==> src/rtl/sobel_ctrl_pkg.sv <==
// Sobel control shared definitions.
// Mode encodings, debounce states and threshold defaults.
package sobel_ctrl_pkg;

  typedef enum logic [1:0] {
    MODE_GREY     = 2'd0,
    MODE_EDGE     = 2'd1,
    MODE_EDGE_INV = 2'd2
  } mode_e;

  typedef enum logic [1:0] {
    DEB_RELEASED     = 2'd0,
    DEB_PRESS_WAIT   = 2'd1,
    DEB_PRESSED      = 2'd2,
    DEB_RELEASE_WAIT = 2'd3
  } deb_state_e;

  localparam int DEB_CYCLES_DEF  = 1000000;
  localparam int THR_DEFAULT_DEF = 120;
  localparam int THR_STEP_DEF    = 8;
  localparam int THR_MIN_DEF     = 16;
  localparam int THR_MAX_DEF     = 240;

  // Mode key cycles grey -> edge -> inverted edge -> grey.
  function automatic mode_e mode_next(
    input mode_e m
  );
    mode_e r;
    unique case (m)
      MODE_GREY:     r = MODE_EDGE;
      MODE_EDGE:     r = MODE_EDGE_INV;
      MODE_EDGE_INV: r = MODE_GREY;
      default:       r = MODE_GREY;
    endcase
    return r;
  endfunction

endpackage

==> src/rtl/key_debounce.sv <==
// Push-button synchroniser and debouncer.
// Emits a single-cycle pulse per accepted press.
module key_debounce
  import sobel_ctrl_pkg::*;
#(
  parameter int DEB_CYCLES = DEB_CYCLES_DEF
) (
  input  logic clk,
  input  logic rst_n,
  input  logic i_key_n,
  output logic o_press
);

  localparam int CW =
    (DEB_CYCLES > 1) ? $clog2(DEB_CYCLES) : 1;
  localparam logic [CW-1:0] CNT_LAST =
    CW'(DEB_CYCLES - 1);

  logic          r_sync1;
  logic          r_sync2;
  deb_state_e    r_state;
  logic [CW-1:0] r_cnt;
  deb_state_e    w_state_nxt;
  logic [CW-1:0] w_cnt_nxt;
  logic          w_lo;
  logic          w_last;

  assign w_lo   = ~r_sync2;
  assign w_last = (r_cnt == CNT_LAST);

  // Two-flop synchroniser; idles at the released level.
  always_ff @(posedge clk or negedge rst_n) begin
    if (!rst_n) begin
      r_sync1 <= 1'b1;
      r_sync2 <= 1'b1;
    end else begin
      r_sync1 <= i_key_n;
      r_sync2 <= r_sync1;
    end
  end

  // State and stability counter registers.
  always_ff @(posedge clk or negedge rst_n) begin
    if (!rst_n) begin
      r_state <= DEB_RELEASED;
      r_cnt   <= '0;
    end else begin
      r_state <= w_state_nxt;
      r_cnt   <= w_cnt_nxt;
    end
  end

  // Level must hold for the full window; any bounce
  // drops back with the counter cleared.
  always_comb begin
    w_state_nxt = r_state;
    w_cnt_nxt   = r_cnt;
    unique case (r_state)
      DEB_RELEASED: begin
        if (w_lo) begin
          w_state_nxt = DEB_PRESS_WAIT;
          w_cnt_nxt   = '0;
        end
      end
      DEB_PRESS_WAIT: begin
        if (!w_lo) begin
          w_state_nxt = DEB_RELEASED;
          w_cnt_nxt   = '0;
        end else if (w_last) begin
          w_state_nxt = DEB_PRESSED;
          w_cnt_nxt   = '0;
        end else begin
          w_cnt_nxt = r_cnt + CW'(1);
        end
      end
      DEB_PRESSED: begin
        if (!w_lo) begin
          w_state_nxt = DEB_RELEASE_WAIT;
          w_cnt_nxt   = '0;
        end
      end
      DEB_RELEASE_WAIT: begin
        if (w_lo) begin
          w_state_nxt = DEB_PRESSED;
          w_cnt_nxt   = '0;
        end else if (w_last) begin
          w_state_nxt = DEB_RELEASED;
          w_cnt_nxt   = '0;
        end else begin
          w_cnt_nxt = r_cnt + CW'(1);
        end
      end
      default: begin
        w_state_nxt = DEB_RELEASED;
        w_cnt_nxt   = '0;
      end
    endcase
  end

  // Pulse only on the press-accept transition.
  always_comb begin
    o_press = (r_state == DEB_PRESS_WAIT)
            & w_lo & w_last;
  end

endmodule

==> src/rtl/sobel_ctrl.sv <==
// Sobel threshold / mode controller.
// Keys edit a working config applied at frame start.
module sobel_ctrl
  import sobel_ctrl_pkg::*;
#(
  parameter int DEB_CYCLES  = DEB_CYCLES_DEF,
  parameter int THR_DEFAULT = THR_DEFAULT_DEF,
  parameter int THR_STEP    = THR_STEP_DEF,
  parameter int THR_MIN     = THR_MIN_DEF,
  parameter int THR_MAX     = THR_MAX_DEF
) (
  input  logic        clk,
  input  logic        rst_n,
  input  logic        key_up_n,
  input  logic        key_dn_n,
  input  logic        key_mode_n,
  input  logic        vsync_in,
  output logic [7:0]  thr_out,
  output logic [1:0]  mode_out,
  output logic        cfg_pending,
  output logic [15:0] frame_cnt
);

  localparam logic [7:0] L_DEF  = 8'(THR_DEFAULT);
  localparam logic [8:0] L_STEP = 9'(THR_STEP);
  localparam logic [8:0] L_MIN  = 9'(THR_MIN);
  localparam logic [8:0] L_MAX  = 9'(THR_MAX);

  logic        w_up;
  logic        w_dn;
  logic        w_md;
  logic        w_vs_rise;
  logic [8:0]  w_thr_sum;
  logic [7:0]  w_thr_inc;
  logic [7:0]  w_thr_dec;
  logic [7:0]  w_thr_nxt;
  mode_e       w_mode_nxt;

  logic [7:0]  r_thr;
  mode_e       r_mode;
  logic [7:0]  r_thr_out;
  mode_e       r_mode_out;
  logic        r_vs_prev;
  logic        r_pending;
  logic [15:0] r_frame_cnt;

  key_debounce #(
    .DEB_CYCLES (DEB_CYCLES)
  ) u_key_up (
    .clk     (clk),
    .rst_n   (rst_n),
    .i_key_n (key_up_n),
    .o_press (w_up)
  );

  key_debounce #(
    .DEB_CYCLES (DEB_CYCLES)
  ) u_key_dn (
    .clk     (clk),
    .rst_n   (rst_n),
    .i_key_n (key_dn_n),
    .o_press (w_dn)
  );

  key_debounce #(
    .DEB_CYCLES (DEB_CYCLES)
  ) u_key_mode (
    .clk     (clk),
    .rst_n   (rst_n),
    .i_key_n (key_mode_n),
    .o_press (w_md)
  );

  assign w_vs_rise = vsync_in & ~r_vs_prev;

  // Saturating step, 9-bit sum so nothing wraps.
  always_comb begin
    w_thr_sum = {1'b0, r_thr} + L_STEP;
    w_thr_inc = (w_thr_sum > L_MAX)
              ? L_MAX[7:0] : w_thr_sum[7:0];
    w_thr_dec = ({1'b0, r_thr} < (L_MIN + L_STEP))
              ? L_MIN[7:0] : (r_thr - L_STEP[7:0]);
  end

  // Opposing presses in one cycle cancel out.
  always_comb begin
    w_thr_nxt = r_thr;
    unique case (1'b1)
      (w_up & ~w_dn): w_thr_nxt = w_thr_inc;
      (w_dn & ~w_up): w_thr_nxt = w_thr_dec;
      default:        w_thr_nxt = r_thr;
    endcase
  end

  // Mode advances independently of threshold keys.
  always_comb begin
    w_mode_nxt = w_md ? mode_next(r_mode) : r_mode;
  end

  // Working configuration registers.
  always_ff @(posedge clk or negedge rst_n) begin
    if (!rst_n) begin
      r_thr  <= L_DEF;
      r_mode <= MODE_EDGE;
    end else begin
      r_thr  <= w_thr_nxt;
      r_mode <= w_mode_nxt;
    end
  end

  // Frame-start apply uses the pre-update working value.
  always_ff @(posedge clk or negedge rst_n) begin
    if (!rst_n) begin
      r_vs_prev   <= 1'b0;
      r_thr_out   <= L_DEF;
      r_mode_out  <= MODE_EDGE;
      r_frame_cnt <= '0;
    end else begin
      r_vs_prev <= vsync_in;
      if (w_vs_rise) begin
        r_thr_out   <= r_thr;
        r_mode_out  <= r_mode;
        r_frame_cnt <= r_frame_cnt + 16'd1;
      end
    end
  end

  // Pending flag lags the compare by one cycle.
  always_ff @(posedge clk or negedge rst_n) begin
    if (!rst_n) begin
      r_pending <= 1'b0;
    end else begin
      r_pending <= (r_thr != r_thr_out)
                 | (r_mode != r_mode_out);
    end
  end

  assign thr_out     = r_thr_out;
  assign mode_out    = r_mode_out;
  assign cfg_pending = r_pending;
  assign frame_cnt   = r_frame_cnt;

endmodule
==> config.mk <==
export PLATFORM = asap7
export DESIGN_NAME = sobel_ctrl
export DESIGN_NICKNAME = d
export VERILOG_FILES = /design/src/rtl/sobel_ctrl_pkg.sv /design/src/rtl/key_debounce.sv /design/src/rtl/sobel_ctrl.sv
export SDC_FILE = /design/constraint.sdc
export NUM_CORES = 1
export LEC_CHECK = 0
export BUFFER_PORTS_ARGS = -buffer_cell BUFx2_ASAP7_75t_R
export CORE_UTILIZATION = 65
export CORNER = BC
export CTS_CLUSTER_DIAMETER = 25
export DETAILED_ROUTE_END_ITERATION = 10
export GPL_ROUTABILITY_DRIVEN = 0
export PLACE_DENSITY = 0.86
export SLEW_MARGIN = 20
export SYNTH_ARGS = -nofsm -noshare
export SYNTH_HDL_FRONTEND = slang
export SYNTH_SLANG_ARGS = --single-unit
==> constraint.sdc <==
# times in ps, capacitances in fF
create_clock -name clk -period 480 [get_ports clk]
set_input_delay 96 -clock clk [delete_from_list [all_inputs] [get_ports clk]]
set_output_delay 96 -clock clk [all_outputs]
set_load 10 [all_outputs]
==> asap7_excerpts/config.mk <==
# From asap7/config.mk (excerpt)
# The design's config.mk overrides what is set with ?=.
export DONT_USE_CELLS          = *x1p*_ASAP7* *xp*_ASAP7*
export DONT_USE_CELLS          += SDF* ICG*
export PLACE_DENSITY ?= 0.60
export MIN_ROUTING_LAYER       ?= M2
export MIN_CLK_ROUTING_LAYER   ?= M4
export MAX_ROUTING_LAYER       ?= M7
==> asap7_excerpts/tech.lef <==
# From asap7/lef/asap7_tech_1x_201209.lef (excerpt)
LAYER M1
  TYPE ROUTING ;
  DIRECTION VERTICAL ;
  PITCH 0.036 ;
  WIDTH 0.018 ;
END M1
LAYER M2
  TYPE ROUTING ;
  DIRECTION HORIZONTAL ;
  WIDTH 0.018 ;
  PITCH 0.045 0.036 ;
END M2
LAYER M3
  TYPE ROUTING ;
  DIRECTION VERTICAL ;
  PITCH 0.036 ;
  WIDTH 0.018 ;
END M3
LAYER M4
  TYPE ROUTING ;
  DIRECTION HORIZONTAL ;
  PITCH 0.048 ;
  WIDTH 0.024 ;
END M4
LAYER M5
  TYPE ROUTING ;
  DIRECTION VERTICAL ;
  PITCH 0.048 ;
  WIDTH 0.024 ;
END M5
LAYER M6
  TYPE ROUTING ;
  DIRECTION HORIZONTAL ;
  PITCH 0.064 ;
  WIDTH 0.032 ;
END M6
LAYER M7
  TYPE ROUTING ;
  DIRECTION VERTICAL ;
  PITCH 0.064 ;
  WIDTH 0.032 ;
  TYPE ROUTING ;
  DIRECTION VERTICAL ;
END M7
# From asap7/lef/asap7sc7p5t_28_R_1x_220121a.lef (excerpt)
SITE asap7sc7p5t
  CLASS CORE ;
  SIZE 0.054 BY 0.270 ;
END asap7sc7p5t
==> asap7_excerpts/setRC.tcl <==
# From asap7/setRC.tcl (excerpt)
# Resistance in kohm and capacitance in fF, per um of wire. Final timing uses extracted values instead.
set_layer_rc -layer M2 -resistance 4.62311E-02 -capacitance 1.84542E-01
set_layer_rc -layer M3 -resistance 3.63251E-02 -capacitance 1.53955E-01
set_layer_rc -layer M4 -resistance 2.03083E-02 -capacitance 1.89434E-01
set_layer_rc -layer M5 -resistance 1.93005E-02 -capacitance 1.71593E-01
set_layer_rc -layer M6 -resistance 1.18619E-02 -capacitance 1.76146E-01
set_layer_rc -layer M7 -resistance 1.25311E-02 -capacitance 1.47030E-01
set_wire_rc -signal -resistance 3.23151E-02 -capacitance 1.73323E-01
set_wire_rc -clock -resistance 5.13971E-02 -capacitance 1.44549E-01
==> asap7_excerpts/cells.lib <==
/* Parts of the Liberty data used for synthesis and timing (excerpt, values as in the source). It
   holds, for a selection of cell families, the type with the most total area after synthesis (run
   1). Some cells of the worst setup path after layout (run 1) are included. Delay tables are given
   for some arcs of that path. The other tables are samples, cut to their first index points. Units
   and nominal conditions, the same in each file, are given once. Other cells, attributes and tables
   are omitted. */
/* asap7/lib/NLDM/asap7sc7p5t_AO_RVT_FF_nldm_211120.lib.gz */
library (asap7sc7p5t_AO_RVT_FF_nldm_211120) {
  delay_model : table_lookup;
  capacitive_load_unit (1,ff);
  leakage_power_unit : "1pW";
  time_unit : "1ps";
  voltage_unit : "1V";
  nom_temperature : 0;
  nom_voltage : 0.77;
  operating_conditions (PVT_0P77V_0C) {
    process : 1;
    temperature : 0;
    voltage : 0.77;
  }
  power_lut_template (power_template_7x7_x1) {
    variable_1 : input_transition_time;
    variable_2 : total_output_net_capacitance;
  }
  cell (AO21x1_ASAP7_75t_R) {
    area : 0.08748;
    leakage_power () {
      value : 82.0151;
    }
    pin (Y) {
      direction : output;
      function : "(A1 * A2) + (B)";
      internal_power () {
        related_pin : "B";
        when : "(!A1 * !A2)";
        rise_power (power_template_7x7_x1) {
          index_1 ("5, 10, 20");
          index_2 ("0.72, 1.44, 2.88");
          values ( \
            "0.124563, 0.130423, 0.135505", \
            "0.118582, 0.123404, 0.128664", \
            "0.11508, 0.119451, 0.125006" \
          );
        }
      }
    }
    pin (A1) {
      direction : input;
      capacitance : 0.620008;
    }
    pin (A2) {
      direction : input;
      capacitance : 0.634173;
    }
    pin (B) {
      direction : input;
      capacitance : 0.634463;
    }
  }
}
/* asap7/lib/NLDM/asap7sc7p5t_INVBUF_RVT_FF_nldm_220122.lib.gz */
library (asap7sc7p5t_INVBUF_RVT_FF_nldm_211120) {
  lu_table_template (delay_template_7x7_x1) {
    variable_1 : input_net_transition;
    variable_2 : total_output_net_capacitance;
  }
  cell (BUFx2_ASAP7_75t_R) {
    area : 0.0729;
    pin (Y) {
      direction : output;
      function : "A";
      timing () {
        related_pin : "A";
        timing_sense : positive_unate;
        timing_type : combinational;
        cell_rise (delay_template_7x7_x1) {
          index_1 ("5, 10, 20, 40, 80, 160, 320");
          index_2 ("1.44, 2.88, 5.76, 11.52, 23.04, 46.08, 92.16");
          values ( \
            "12.833, 15.1458, 19.2469, 27.0069, 42.2618, 72.6543, 133.354", \
            "14.375, 16.6819, 20.7855, 28.5441, 43.7948, 74.1835, 134.892", \
            "17.1077, 19.4002, 23.4934, 31.2509, 46.5124, 76.8973, 137.61", \
            "20.8177, 23.184, 27.2907, 35.1222, 50.3904, 80.7705, 141.482", \
            "25.6039, 28.1015, 32.3042, 40.0777, 55.4388, 85.8452, 146.558", \
            "31.6728, 34.398, 38.8072, 46.5747, 61.8341, 92.0182, 152.527", \
            "38.4882, 41.6179, 46.4592, 54.3858, 69.8277, 100.137, 160.306" \
          );
        }
      }
    }
    pin (A) {
      direction : input;
      capacitance : 0.577042;
    }
  }
  cell (INVx1_ASAP7_75t_R) {
    area : 0.04374;
    leakage_power () {
      value : 32.6162;
    }
    pin (Y) {
      direction : output;
      function : "!A";
    }
    pin (A) {
      direction : input;
      capacitance : 0.683716;
    }
  }
}
/* asap7/lib/NLDM/asap7sc7p5t_SIMPLE_RVT_FF_nldm_211120.lib.gz */
library (asap7sc7p5t_SIMPLE_RVT_FF_nldm_250407) {
  lu_table_template (delay_template_7x7) {
    variable_1 : input_net_transition;
    variable_2 : total_output_net_capacitance;
  }
  cell (NAND2x1_ASAP7_75t_R) {
    area : 0.08748;
    cell_leakage_power : 73.0228;
    leakage_power () {
      value : 73.0228;
    }
    pin (Y) {
      direction : output;
      function : "(!A) + (!B)";
    }
    pin (A) {
      direction : input;
      capacitance : 1.07898;
    }
    pin (B) {
      direction : input;
      capacitance : 1.08055;
    }
  }
  cell (OR5x1_ASAP7_75t_R) {
    area : 0.11664;
    pin (Y) {
      direction : output;
      function : "(A) + (B) + (C) + (D) + (E)";
      timing () {
        related_pin : "E";
        timing_sense : positive_unate;
        timing_type : combinational;
        cell_fall (delay_template_7x7) {
          index_1 ("5, 10, 20, 40, 80, 160, 320");
          index_2 ("0.72, 1.44, 2.88, 5.76, 11.52, 23.04, 46.08");
          values ( \
            "31.5083, 34.6834, 39.835, 48.3359, 63.0679, 90.3514, 143.77", \
            "32.3439, 35.5111, 40.6736, 49.1681, 63.9006, 91.1815, 144.6", \
            "33.7983, 36.968, 42.1233, 50.6051, 65.3382, 92.6386, 146.06", \
            "36.176, 39.3605, 44.5211, 53.0345, 67.7755, 95.0875, 148.482", \
            "39.1863, 42.4702, 47.7857, 56.4203, 71.3412, 98.781, 152.188", \
            "43.464, 46.8916, 52.3713, 61.2829, 76.4368, 104.05, 157.606", \
            "50.9656, 54.6716, 60.5459, 69.905, 85.5438, 113.487, 167.243" \
          );
        }
      }
    }
    pin (A) {
      direction : input;
      capacitance : 0.56734;
    }
    pin (B) {
      direction : input;
      capacitance : 0.522478;
    }
    pin (C) {
      direction : input;
      capacitance : 0.520474;
    }
    pin (D) {
      direction : input;
      capacitance : 0.52088;
    }
    pin (E) {
      direction : input;
      capacitance : 0.561649;
    }
  }
}
/* asap7/lib/NLDM/asap7sc7p5t_SEQ_RVT_FF_nldm_220123.lib */
library (asap7sc7p5t_SEQ_RVT_FF_nldm_220123) {
  power_lut_template (passive_power_template_7x1) {
    variable_1 : input_transition_time;
  }
  cell (DFFASRHQNx1_ASAP7_75t_R) {
    area : 0.37908;
    leakage_power () {
      value : 190.671;
    }
    pin (QN) {
      direction : output;
      function : "IQN";
    }
    pin (CLK) {
      direction : input;
      capacitance : 0.503152;
      internal_power () {
        when : "(!D * !RESETN * !SETN * !QN)";
        rise_power (passive_power_template_7x1) {
          index_1 ("5, 10");
          values ( \
            "0.3345, 0.32966" \
          );
        }
      }
    }
    pin (D) {
      direction : input;
      capacitance : 0.623429;
    }
    pin (RESETN) {
      direction : input;
      capacitance : 0.802909;
    }
    pin (SETN) {
      direction : input;
      capacitance : 1.16446;
    }
    ff (IQN,IQNN) {
      clear : "!SETN";
      clocked_on : "CLK";
      next_state : "!D";
      preset : "!RESETN";
    }
  }
}
## Yosys cells after proc, flatten, opt, wreduce, memory -nomap -nowiden

Index checks and enable logic that the tools add are counted.

- $add $sub $neg: 6
- Multiply operators: 0
- Div/mod/pow operators: 0
- Magnitude comparators: 2
- Equality and inequality tests: 27
- Shifts and indexed selects: 0
- Mux-type cells: 43
- Bitwise logic cells: 16
- Reductions and logical operators: 11

Operators with widths:

| cell | number |
|---|---|
| 2-to-1 mux 20 bit | 15 |
| one-hot mux 20 bit (4 select lines) | 3 |
| adder 20 x 1 -> 20 bit (second input constant) | 3 |
| == test 20 bit (second input constant) | 3 |
| 2-to-1 mux 2 bit | 18 |
| one-hot mux 2 bit (4 select lines) | 3 |
| adder 16 x 1 -> 16 bit (second input constant) | 1 |
| 2-to-1 mux 8 bit | 2 |
| one-hot mux 8 bit (2 select lines) | 1 |
| == test 2 bit (second input constant) | 6 |
| AND reduction 4 bit | 3 |
| adder 8 x 4 -> 9 bit (second input constant) | 1 |
| bitwise AND 1 bit | 9 |
| greater-than comparator 9 x 8 -> 1 bit (second input constant) | 1 |
| inequality test 3 x 1 -> 1 bit (second input constant) | 3 |
| inequality test 3 bit (second input constant) | 3 |
| == test 2 x 1 -> 1 bit (second input constant) | 4 |
| logical NOT 2 bit | 4 |
| < comparator 8 x 5 -> 1 bit (second input constant) | 1 |
| inequality test 8 bit | 1 |
| subtractor 8 x 4 -> 8 bit (second input constant) | 1 |
| inequality test 2 x 1 -> 1 bit (second input constant) | 3 |
| inequality test 2 bit (second input constant) | 3 |
| inverter 1 bit | 6 |
| 5 further kinds | 7 |

- Register bits after elaboration: 110
- Bits in latches: 0
- Memory bits (writable): 0
- ROM bits: 0
- Output and inout bits: 27
- Memories: 0

## Longest topological paths before layout

Gate-level depths: netlist (run 1).

- Depth in word-level cells: 6
- Depth in mapped cells: 8
- Mapped depth without buffers: 6

## Cells and area by module

A second synthesis (run 1) with hierarchy kept.

- Cell total of the unflattened synthesis: 612
- Area, all modules: 85.760 um2

Modules (own cells, without submodules):

| module | times used | cells an instance | area an instance (um2) | sequential area each (um2) |
|---|---|---|---|---|
| key_debounce | 3 | 146 | 20.150 | 9.098 |
| sobel_ctrl | 1 | 174 | 25.311 | 12.131 |

## Worst setup path before layout (run 1)

No wires, ideal clock.

- Path kind: input -> register
- Start: input vsync_in
- End: register r_frame_cnt[15] (netlist: frame_cnt[15])
- Arrival: 287.7 ps
- Required time: 465.2 ps
- Path slack: 177.6 ps
- Stages on the path: 6
- Cells stage by stage: NAND2x1 -> OR5x1 -> OR5x1 -> OR5x1 -> OR3x1 -> XNOR2x2

- Cells in the longest elaborated chain, start to end: 1

RTL lines:

| what | RTL line | RTL |
|---|---|---|
| from (decl) | sobel_ctrl.sv:17 | `input logic vsync_in,` |
| bitwise AND 1 bit | sobel_ctrl.sv:74 | `assign w_vs_rise = vsync_in & ~r_vs_prev;` |
| to (signal assigned) | sobel_ctrl.sv:123 | `r_frame_cnt <= r_frame_cnt + 16'd1;` |
| to (decl) | sobel_ctrl.sv:45 | `logic [15:0] r_frame_cnt;` |

No other way between the ends.
A chain may end at the register's enable or synchronous reset.

## Final worst setup path (run 1)

Ends and elaborated chain as after synthesis.

## The excerpt's cells in the synthesized netlist (run 1)

Cells by type:

| cell type | number | area (um2) |
|---|---|---|
| DFFASRHQNx1 | 104 | 39.424 |
| AO21x1 | 46 | 4.024 |
| INVx1 | 80 | 3.499 |
| NAND2x1 | 34 | 2.974 |
| OR5x1 | 13 | 1.516 |
| BUFx2 | 20 | 1.458 |
| other types (25) | 266 | 28.358 |
| total | 563 | 81.254 |

## Worst setup path after layout (run 1), arc by arc

Loads are pin plus wire capacitance. Wire resistance can move a delay away from a plain table lookup.

- Path kind: input -> register
- Input arrival: 96.0 ps

Arcs:

| cell type | timing arc | transitions | wire delay to the input (ps) | input slew (ps) | load capacitance (fF) | cell delay (ps) | output arrival (ps) |
|---|---|---|---|---|---|---|---|
| BUFx2 | A -> Y | rise -> rise | 0.1 | 0.4 | 4.13 | 15.3 | 111.4 |
| NAND2x1 | B -> Y | rise -> fall | 0.4 | 15.9 | 15.92 | 38.7 | 150.5 |
| OR5x1 | D -> Y | fall -> fall | 0.7 | 78.3 | 3.61 | 50.7 | 201.9 |
| OR5x1 | E -> Y | fall -> fall | 0.3 | 28.1 | 4.66 | 48.0 | 250.3 |
| OR5x1 | E -> Y | fall -> fall | 0.5 | 33.4 | 3.21 | 44.5 | 295.3 |
| OR3x1 | C -> Y | fall -> fall | 0.4 | 25.2 | 1.69 | 26.3 | 322.0 |
| XNOR2x2 | B -> Y | fall -> rise | 0.1 | 13.9 | 0.71 | 21.6 | 343.8 |

- Arrival: 343.8 ps
- Required time: 516.8 ps
- Path slack: 172.9 ps

==> flow_summary.json, run 1 <==
{
  "cts_setup_buffers": 0,
  "cts-root-buf": "BUFx4",
  "layout_common_cells": "DFFASRHQNx1 (104), TIEHIx1 (104), INVx1 (80)",
  "fin_tns_setup_ps": 0,
  "clock-sinks": 104,
  "cp_cell_sequence": "BUFx2 -> NAND2x1 -> OR5x1 -> OR5x1 -> OR5x1 -> OR3x1 -> XNOR2x2",
  "status": "complete, no violations",
  "ys_ff_latch": 104,
  "cp-end-kind": "flip-flop",
  "final_util_pct": 73.8,
  "routed_wl_um": 1300,
  "drive_gt1_share_pct": 21.5,
  "synth_top_area_share_pct": 48.5,
  "syn_area_sq_um": 81.3,
  "final.setup_skew_ps": 3.76,
  "grt_first_pass_wirelength_um": 2200,
  "m2_length_um": 469,
  "grt_setup_unrepaired": "false",
  "pin_count": 33,
  "route.m3.wl_um": 698,
  "placed_cell_area_sq_um": 88.9,
  "p_per_area_nw_per_um2": 6650,
  "slew_headroom_pct": 49.1,
  "synth_comb_area_leader": "simple AND/OR/NAND/NOR gates",
  "syn_area_per_cell_sq_um": 0.144,
  "yosys.area_share.simple_pct": 23.7,
  "htree_num_levels": 3,
  "antenna_left": 0,
  "reg2reg_slack_ps": 181,
  "dp_hpwl_um": 943,
  "fin_crit_ps": 307,
  "synth_area_leaders": "DFFASRHQNx1 (49%), AO21x1 (5.0%), INVx1 (4.3%), NAND2x1 (3.7%), XNOR2x2 (3.6%)",
  "hold_violations": 0,
  "grtUsageTotal_pct": 9.34,
  "critical-path-max-stage-delay_ps": 51,
  "grt_start_max_net_pins": 45,
  "io_buffers": 29,
  "area_growth_pct": 11.9,
  "hold_path_class": "flip-flop to flip-flop",
  "wl_per_cell_um": 1.67,
  "cts_buffer_depth": 2,
  "hp-start": "u_key_mode.r_sync1$_DFF_PN1_",
  "insertedDiodeCount": 0,
  "slowest_stage": "OR5x1",
  "core_area_sq_um": 123,
  "nNetsFinal": 695,
  "synth-xor-area-share_pct": 6.14,
  "start_util_pct": 66.0,
  "cp_top_family": "simple AND/OR/NAND/NOR gates",
  "start_kind": "input pin",
  "hold_ws_ps": 30.6,
  "clk_pin_slew_worst_paths_ps": 21,
  "slew_viol_final": 0,
  "timing.rr.start": "r_vs_prev$_DFF_PN0_",
  "critPathMaxFanout": 16,
  "crit_arrival_ps": 344,
  "min_to": "u_key_mode.r_sync2$_DFF_PN1_",
  "max_cap_viol_count": 0,
  "syn-instance-count": 563,
  "cts_hold_buf": 0,
  "drc": 0,
  "cts_resized": 0,
  "cts_buffers": 9,
  "timing.fmax_mhz": 3260,
  "min_path_cells": 1,
  "ys.warnings.count": 1,
  "synth_top_area_cell": "DFFASRHQNx1",
  "fin_area_sq_um": 90.9,
  "synth_compound_area_share_pct": 15.1,
  "worstSetupPathType": "input pin to flip-flop",
  "synthAdderAreaFrac_pct": 0,
  "cp_data_required_time_ps": 517,
  "dr.pass1.iters": 4,
  "ys_seq_area_share_pct": 48.5,
  "yosysUniqueCellTypes": 31,
  "min_period_over_period_pct": 64.0,
  "dr_total_vias": 5440,
  "die_area_sq_um": 174,
  "die_w_um": 13.2,
  "cts_tree": "built",
  "cpMostUsedCell": "OR5x1",
  "critPathBufInv": 1,
  "setup_viol": 0,
  "p_leak_uw": 0.0431,
  "worst_slew_pin_slew_ps": 163,
  "drt_iter0_drc": 112,
  "worst_r2r_endpoint": "frame_cnt[15]$_DFFE_PN0P_",
  "worstSkewPairLatency_ps": 51,
  "gr-total-overflow": 0,
  "ir_drop_v": 0.00605,
  "wl_m4_um": 111,
  "ff2ff_path_depth": 6,
  "grt_pass1_vias": 4961,
  "std_cell_rows": 41,
  "avgViaCountPerCell": 7.01,
  "die_h_um": 13.2
}
[registers in the layout, indices dropped and copies added, names as in the netlist]
name                flops
u_key_dn.r_sync1        1
u_key_dn.r_state        2
u_key_dn.r_cnt         20
cfg_pending             1
u_key_mode.r_cnt       20
u_key_mode.r_state      2
u_key_up.r_state        2
frame_cnt              16
r_vs_prev               1
u_key_up.r_sync1        1
u_key_up.r_sync2        1
u_key_dn.r_sync2        1
mode_out                2
r_mode                  2
r_thr                   5
u_key_up.r_cnt         20
u_key_mode.r_sync1      1
u_key_mode.r_sync2      1
thr_out                 5
[synthesized netlist by cell type]
| cell type | n |
|---|---|
| AND4x1 | 8 |
| INVx1 | 80 |
| OR2x2 | 26 |
| OR5x1 | 13 |
| OR4x1 | 25 |
| AO22x1 | 1 |
| OR3x1 | 30 |
| AO211x2 | 1 |
| AO221x1 | 1 |
| NAND3x1 | 2 |
| AO32x1 | 6 |
| OA31x2 | 1 |
| AND2x2 | 15 |
| AOI21x1 | 8 |
| TIEHIx1 | 1 |
| TIELOx1 | 1 |
| OAI21x1 | 24 |
| OA211x2 | 4 |
| AND5x1 | 5 |
| AND3x1 | 31 |
| BUFx6f | 2 |
| NAND2x1 | 34 |
| XNOR2x1 | 1 |
| XNOR2x2 | 18 |
| NOR2x1 | 18 |
| AO21x1 | 46 |
| OAI22x1 | 1 |
| OA21x2 | 24 |
| XOR2x2 | 12 |
| DFFASRHQNx1 | 104 |
| BUFx2 | 20 |
[power by group]
| part | total (uW) | internal [uW] | switching, uW |
|---|---|---|---|
| combinational | 142 | 50.8 | 91.3 |
| clock | 211 | 104 | 107 |
| sequential | 252 | 230 | 21.1 |
| total | 605 | 385 | 219 |
[cell families (layout without fill, tap and decap cells)]
family                    count (synthesis)  in the layout
and+or+nand+nor                         207            207
AOI/OAI and AO/OA                       117            117
DFF                                     104            104
buffers and inverters                   102            128
xor gates and xnor gates                 31             31
other                                     2            107
[metal layers]
| metal | global-route usage [%] | part of all wire [%] |
|---|---|---|
| M7 | 0 | 0 |
| M6 | 0 | 0 |
| M5 | 1.83 | 1.4 |
| M4 | 2.94 | 8.6 |
| M3 | 19.7 | 54 |
| M2 | 21.5 | 36 |
[how the worst max path moves through the flow]
stage / to / start / depth (start not counted) / slack [ps]
5_1_grt: frame_cnt[15]$_DFFE_PN0P_ / vsync_in / 7 / 171
4_1_cts: frame_cnt[15]$_DFFE_PN0P_ / vsync_in / 7 / 176
3_5_place_dp: frame_cnt[15]$_DFFE_PN0P_ / vsync_in / 7 / 125
3_3_place_gp: frame_cnt[15]$_DFFE_PN0P_ / vsync_in / 7 / 128
6_report: frame_cnt[15]$_DFFE_PN0P_ / vsync_in / 7 / 173
2_1_floorplan: frame_cnt[15]$_DFFE_PN0P_ / vsync_in / 6 / 178
[through the flow]
| step | setup slack (ps) | total power, uW | instances |
|---|---|---|---|
| after floorplan | 178 | 374 | 668 |
| after global placement | 128 | 399 | 760 |
| after detailed placement | 125 | 400 | 760 |
| after CTS | 176 | 607 | 776 |
| after global routing | 171 | 623 | 776 |
| final | 173 | 605 | 776 |
[area by class of cell]
cell class	instances	area, sq um
Timing Repair Buffer	32	2.38
Clock buffer	13	1.85
Tap cell	82	2.39
Clock inverter	3	0.219
Tie cell	107	4.68
Sequential cell	104	39.4
Multi-Input combinational cell	355	36.5
Inverter	80	3.50
Fill cell	555	32.2
Power figures use the tool's default switching activity.
==> run 2: changes to the inputs <==
- CORE_UTILIZATION: 65 -> 61
- PLACE_DENSITY: 0.86 -> 0.82
- clock period: 480 -> 287 ps (I/O delays scaled with it)
==> flow_summary.json, run 2 (same netlist as run 1, synthesis figures left out) <==
{
  "status": "complete, no violations",
  "io_buffers": 29,
  "p_per_area_nw_per_um2": 11200,
  "setup_viol": 0,
  "cts_buffers": 9,
  "grt_first_pass_wirelength_um": 2230,
  "max_cap_viol_count": 0,
  "start_kind": "flip-flop",
  "die_h_um": 13.5,
  "timing.fmax_mhz": 3730,
  "cts_setup_buffers": 0,
  "cts-root-buf": "BUFx4",
  "dr.pass1.iters": 4,
  "worstSkewPairLatency_ps": 50,
  "cp-endpoint": "r_thr[3]$_DFFE_PN1P_",
  "cts_resized": 0,
  "core_area_sq_um": 130,
  "slew_viol_final": 0,
  "cts_hold_buf": 0,
  "final.setup_skew_ps": 4.06,
  "area_growth_pct": 13.4,
  "ff2ff_path_depth": 6,
  "drive_gt1_share_pct": 22.6,
  "cp_top_family": "simple AND/OR/NAND/NOR gates",
  "htree_num_levels": 3,
  "worst_slew_pin_slew_ps": 82.0,
  "avgViaCountPerCell": 6.84,
  "hold_violations": 0,
  "antenna_left": 0,
  "cpMostUsedCell": "OR5x1",
  "drt_iter0_drc": 126,
  "die_w_um": 13.5,
  "crit_path_start": "u_key_up.r_cnt[3]$_DFFE_PN0P_",
  "crit_arrival_ps": 305,
  "std_cell_rows": 42,
  "clk_pin_slew_worst_paths_ps": 21,
  "grtUsageTotal_pct": 9.23,
  "clock-sinks": 104,
  "critPathBufInv": 0,
  "gr-total-overflow": 0,
  "die_area_sq_um": 183,
  "nNetsFinal": 705,
  "ir_drop_v": 0.00454,
  "grt_start_max_net_pins": 39,
  "path_depth": 6,
  "pin_count": 33,
  "grt_pass1_vias": 4993,
  "critPathMaxFanout": 9,
  "slew_headroom_pct": 74.4,
  "reg2reg_slack_ps": 19,
  "hold_ws_ps": 4.76,
  "dp_hpwl_um": 960,
  "postLayoutSetupSlackWorst_ps": 19.1,
  "worst_r2r_endpoint": "r_thr[3]$_DFFE_PN1P_",
  "min_period_over_period_pct": 93.3,
  "dr_total_vias": 5393,
  "critical-path-max-stage-delay_ps": 58,
  "pre_cts_ws_ps": 18.8,
  "worstSetupPathType": "flip-flop to flip-flop",
  "wl_per_cell_um": 1.66,
  "reg.largest.list": "u_key_dn.r_cnt x20, u_key_mode.r_cnt x20, u_key_up.r_cnt x20",
  "p_leak_uw": 0.0444,
  "start_util_pct": 62.3,
  "cts_tree": "built",
  "timing.rr.start": "u_key_up.r_cnt[3]$_DFFE_PN0P_",
  "cp_data_required_time_ps": 324,
  "layout_common_cells": "DFFASRHQNx1 (104), TIEHIx1 (104), INVx1 (80)",
  "routed_wl_um": 1310,
  "insertedDiodeCount": 0,
  "cp_cell_sequence": "OR5x1 -> OR5x1 -> OR5x1 -> OR3x1 -> OA211x2 -> AOI21x1",
  "grt_setup_unrepaired": "false",
  "slowest_stage": "OR5x1",
  "cts_buffer_depth": 2,
  "cp-end-kind": "flip-flop",
  "hold_path_class": "input pin to flip-flop",
  "fin_crit_ps": 268,
  "drc": 0,
  "fin_tns_setup_ps": 0
}
[run 2: cell count changes in the layout (fill, tap and decap cells not counted)]
| cell | previous run | this run |
|---|---|---|
| BUFx3 | 3 | 10 |
| BUFx6f | 0 | 2 |
| BUFx8 | 0 | 1 |
| INVx3 | 3 | 1 |
| BUFx2 | 29 | 30 |
| INVx5 | 0 | 1 |
[run 2: how the worst min path moves through the flow]
stage                                     startpoint                      endpoint  slack [ps]  cells after the start
after floorplan           u_key_dn.r_sync1$_DFF_PN1_    u_key_dn.r_sync2$_DFF_PN1_          31                      1
after global placement    u_key_dn.r_sync1$_DFF_PN1_    u_key_dn.r_sync2$_DFF_PN1_          31                      1
after detailed placement  u_key_up.r_sync1$_DFF_PN1_    u_key_up.r_sync2$_DFF_PN1_          32                      1
after CTS                                   key_up_n    u_key_up.r_sync1$_DFF_PN1_           3                      1
after global routing                      key_mode_n  u_key_mode.r_sync1$_DFF_PN1_        0.09                      1
final                                       key_up_n    u_key_up.r_sync1$_DFF_PN1_           5                      1
[run 2: cell type report]
class	instances	area, sq um
clock buffers	14	2.03
clock inverters	2	0.175
fillers	670	38.3
inverters	80	3.50
multi-input cells	355	36.5
flip-flops and latches	104	39.4
well taps	84	2.45
tie cells	107	4.68
repair buffers	42	3.35
[run 2: power by group]
group	internal (uW)	switching, uW	total, uW
Clock	189	177	366
Sequential	385	30.7	416
Combinational	90.6	159	250
[run 2: metrics by stage]
stage / util, % / std cells / instance area [sq um] / power, uW
2_1_floorplan: - / 668 / 85.8 / 625
3_3_place_gp: 68.9 / 771 / 89.8 / 673
3_5_place_dp: 68.9 / 771 / 89.8 / 676
4_1_cts: 70.6 / 787 / 92.0 / 1040
5_1_grt: 70.6 / 788 / 92.1 / 1060
6_report: 70.6 / 788 / 92.1 / 1030
[run 2: per-layer routing]
| layer | part of all wire [%] | wire length (um) | GRT usage (%) | up-vias |
|---|---|---|---|---|
| M4 | 8.6 | 113 | 3.09 | 25 |
| M7 | 0 | 0 | 0 | - |
| M2 | 38 | 495 | 21.7 | 3011 |
| M5 | 1.5 | 20 | 1.71 | 0 |
| M6 | 0 | 0 | 0 | 0 |
| M1 | - | - | - | 2073 |
| M3 | 52 | 682 | 18.8 | 284 |
==> run 3: changes to the inputs <==
- CORE_ASPECT_RATIO: unset -> 1.75
==> flow_summary.json, run 3 (same netlist as run 1, synthesis figures left out) <==
{
  "p_leak_uw": 0.0445,
  "critical-path-max-stage-delay_ps": 58,
  "crit_arrival_ps": 318,
  "grtUsageTotal_pct": 9.30,
  "drc": 0,
  "final.setup_skew_ps": 5.19,
  "cts_buffers": 9,
  "route.m3.wl_um": 819,
  "cp_data_required_time_ps": 325,
  "reg.largest.list": "u_key_dn.r_cnt x20, u_key_mode.r_cnt x20, u_key_up.r_cnt x20",
  "power_uw": 979,
  "worst_r2r_endpoint": "r_thr[3]$_DFFE_PN1P_",
  "grt_setup_unrepaired": "false",
  "drive_gt1_share_pct": 23.0,
  "grt_start_max_net_pins": 31,
  "area_growth_pct": 15.0,
  "antenna_left": 0,
  "gr-total-overflow": 0,
  "p_per_area_nw_per_um2": 10500,
  "nNetsFinal": 709,
  "die_area_sq_um": 185,
  "start_util_pct": 61.8,
  "min_period_over_period_pct": 97.4,
  "grt_first_pass_wirelength_um": 2290,
  "dr_total_vias": 5403,
  "cp_top_family": "simple AND/OR/NAND/NOR gates",
  "std_cell_rows": 56,
  "reg2reg_slack_ps": 7,
  "cts_hold_buf": 0,
  "drt_iter0_drc": 185,
  "hold_path_class": "input pin to flip-flop",
  "io_buffers": 29,
  "cts_resized": 0,
  "slowest_stage": "OR5x1",
  "postLayoutSetupSlackWorst_ps": 7.47,
  "layout_common_cells": "DFFASRHQNx1 (104), TIEHIx1 (104), INVx1 (80)",
  "worstSkewPairLatency_ps": 51,
  "die_w_um": 10.7,
  "die_h_um": 17.3,
  "cp_cell_sequence": "OR5x1 -> OR5x1 -> OR5x1 -> OR3x1 -> OA211x2 -> AOI21x1",
  "clock-sinks": 104,
  "hp-start": "key_mode_n",
  "wl_per_cell_um": 1.67,
  "critPathMaxFanout": 9,
  "dr.pass1.iters": 3,
  "cts_setup_buffers": 0,
  "avgViaCountPerCell": 6.59,
  "pin_count": 33,
  "clk_pin_slew_worst_paths_ps": 24,
  "wl_m4_um": 83,
  "core_area_sq_um": 131,
  "max_cap_viol_count": 0,
  "fin_tns_setup_ps": 0,
  "cts_buffer_depth": 2,
  "cts_tree": "built",
  "worst_slew_pin_slew_ps": 78.4,
  "slew_viol_final": 0,
  "hold_ws_ps": 3.15,
  "min_to": "u_key_mode.r_sync1$_DFF_PN1_",
  "slew_headroom_pct": 75.5,
  "start_kind": "flip-flop",
  "ff2ff_path_depth": 6,
  "cpMostUsedCell": "OR5x1",
  "hold_violations": 0,
  "setup_viol": 0,
  "timing.fmax_mhz": 3580,
  "worstSetupPathType": "flip-flop to flip-flop",
  "grt_pass1_vias": 5197,
  "dp_hpwl_um": 1020,
  "pre_cts_ws_ps": 11.7,
  "cts-root-buf": "BUFx4",
  "fin_crit_ps": 280,
  "timing.rr.start": "u_key_up.r_cnt[4]$_DFFE_PN0P_",
  "routed_wl_um": 1370,
  "status": "complete, no violations",
  "final_util_pct": 71.1,
  "critPathBufInv": 0,
  "ir_drop_v": 0.00308,
  "htree_num_levels": 3,
  "min_path_cells": 1,
  "m2_length_um": 433,
  "cp-end-kind": "flip-flop",
  "insertedDiodeCount": 0
}
-- run 3: layout make-up --
cell class / instances / area (sq um)
inverter: 80 / 3.50
sequential: 104 / 39.4
multi-input combinational: 355 / 36.5
clock inverter: 7 / 1.39
tap: 112 / 3.27
timing repair buffer: 46 / 3.78
fill: 670 / 38.0
clock buffer: 9 / 0.919
tie: 107 / 4.68
-- run 3: worst max path at each step --
stage | endpoint | startpoint | slack, ps | depth (start not counted)
3_5_place_dp | r_thr[3]$_DFFE_PN1P_ | u_key_up.r_cnt[4]$_DFFE_PN0P_ | 12 | 6
6_report | r_thr[3]$_DFFE_PN1P_ | u_key_up.r_cnt[4]$_DFFE_PN0P_ | 7 | 6
4_1_cts | r_thr[3]$_DFFE_PN1P_ | u_key_up.r_cnt[4]$_DFFE_PN0P_ | 8 | 6
3_3_place_gp | r_thr[4]$_DFFE_PN1P_ | u_key_up.r_cnt[4]$_DFFE_PN0P_ | 16 | 6
5_1_grt | r_thr[3]$_DFFE_PN1P_ | u_key_up.r_cnt[4]$_DFFE_PN0P_ | 0.2 | 6
2_1_floorplan | frame_cnt[15]$_DFFE_PN0P_ | vsync_in | 23 | 6
-- run 3: where the power goes --
group,leakage (uW),switching (uW),internal [uW]
registers,0.0109,28.5,385
clock network,0.00129,209,98.4
logic,0.0323,162,95.2
-- run 3: per-layer routing --
metal | track usage (%) | vias up | share of wire, %
M1 | - | 2082 | -
M2 | 18.7 | 3047 | 32
M3 | 22.1 | 245 | 60
M4 | 1.69 | 29 | 6.1
M5 | 2.29 | 0 | 2.1
M6 | 0 | 0 | 0
M7 | 0 | - | 0
-- run 3: worst reg2reg max path, stage delays in order (launching register included) --
cell and delay [ps]:
DFFASRHQNx1 51, OR5x1 49, OR5x1 43, OR5x1 59, OR3x1 30, OA211x2 27, AOI21x1 9
-- run 3: stage by stage --
stage          cell area, sq um  std cells
3_3_place_gp               91.1        804
3_5_place_dp               91.1        804
6_report                   93.4        820
2_1_floorplan              85.8        668
5_1_grt                    93.4        820
4_1_cts                    93.4        820
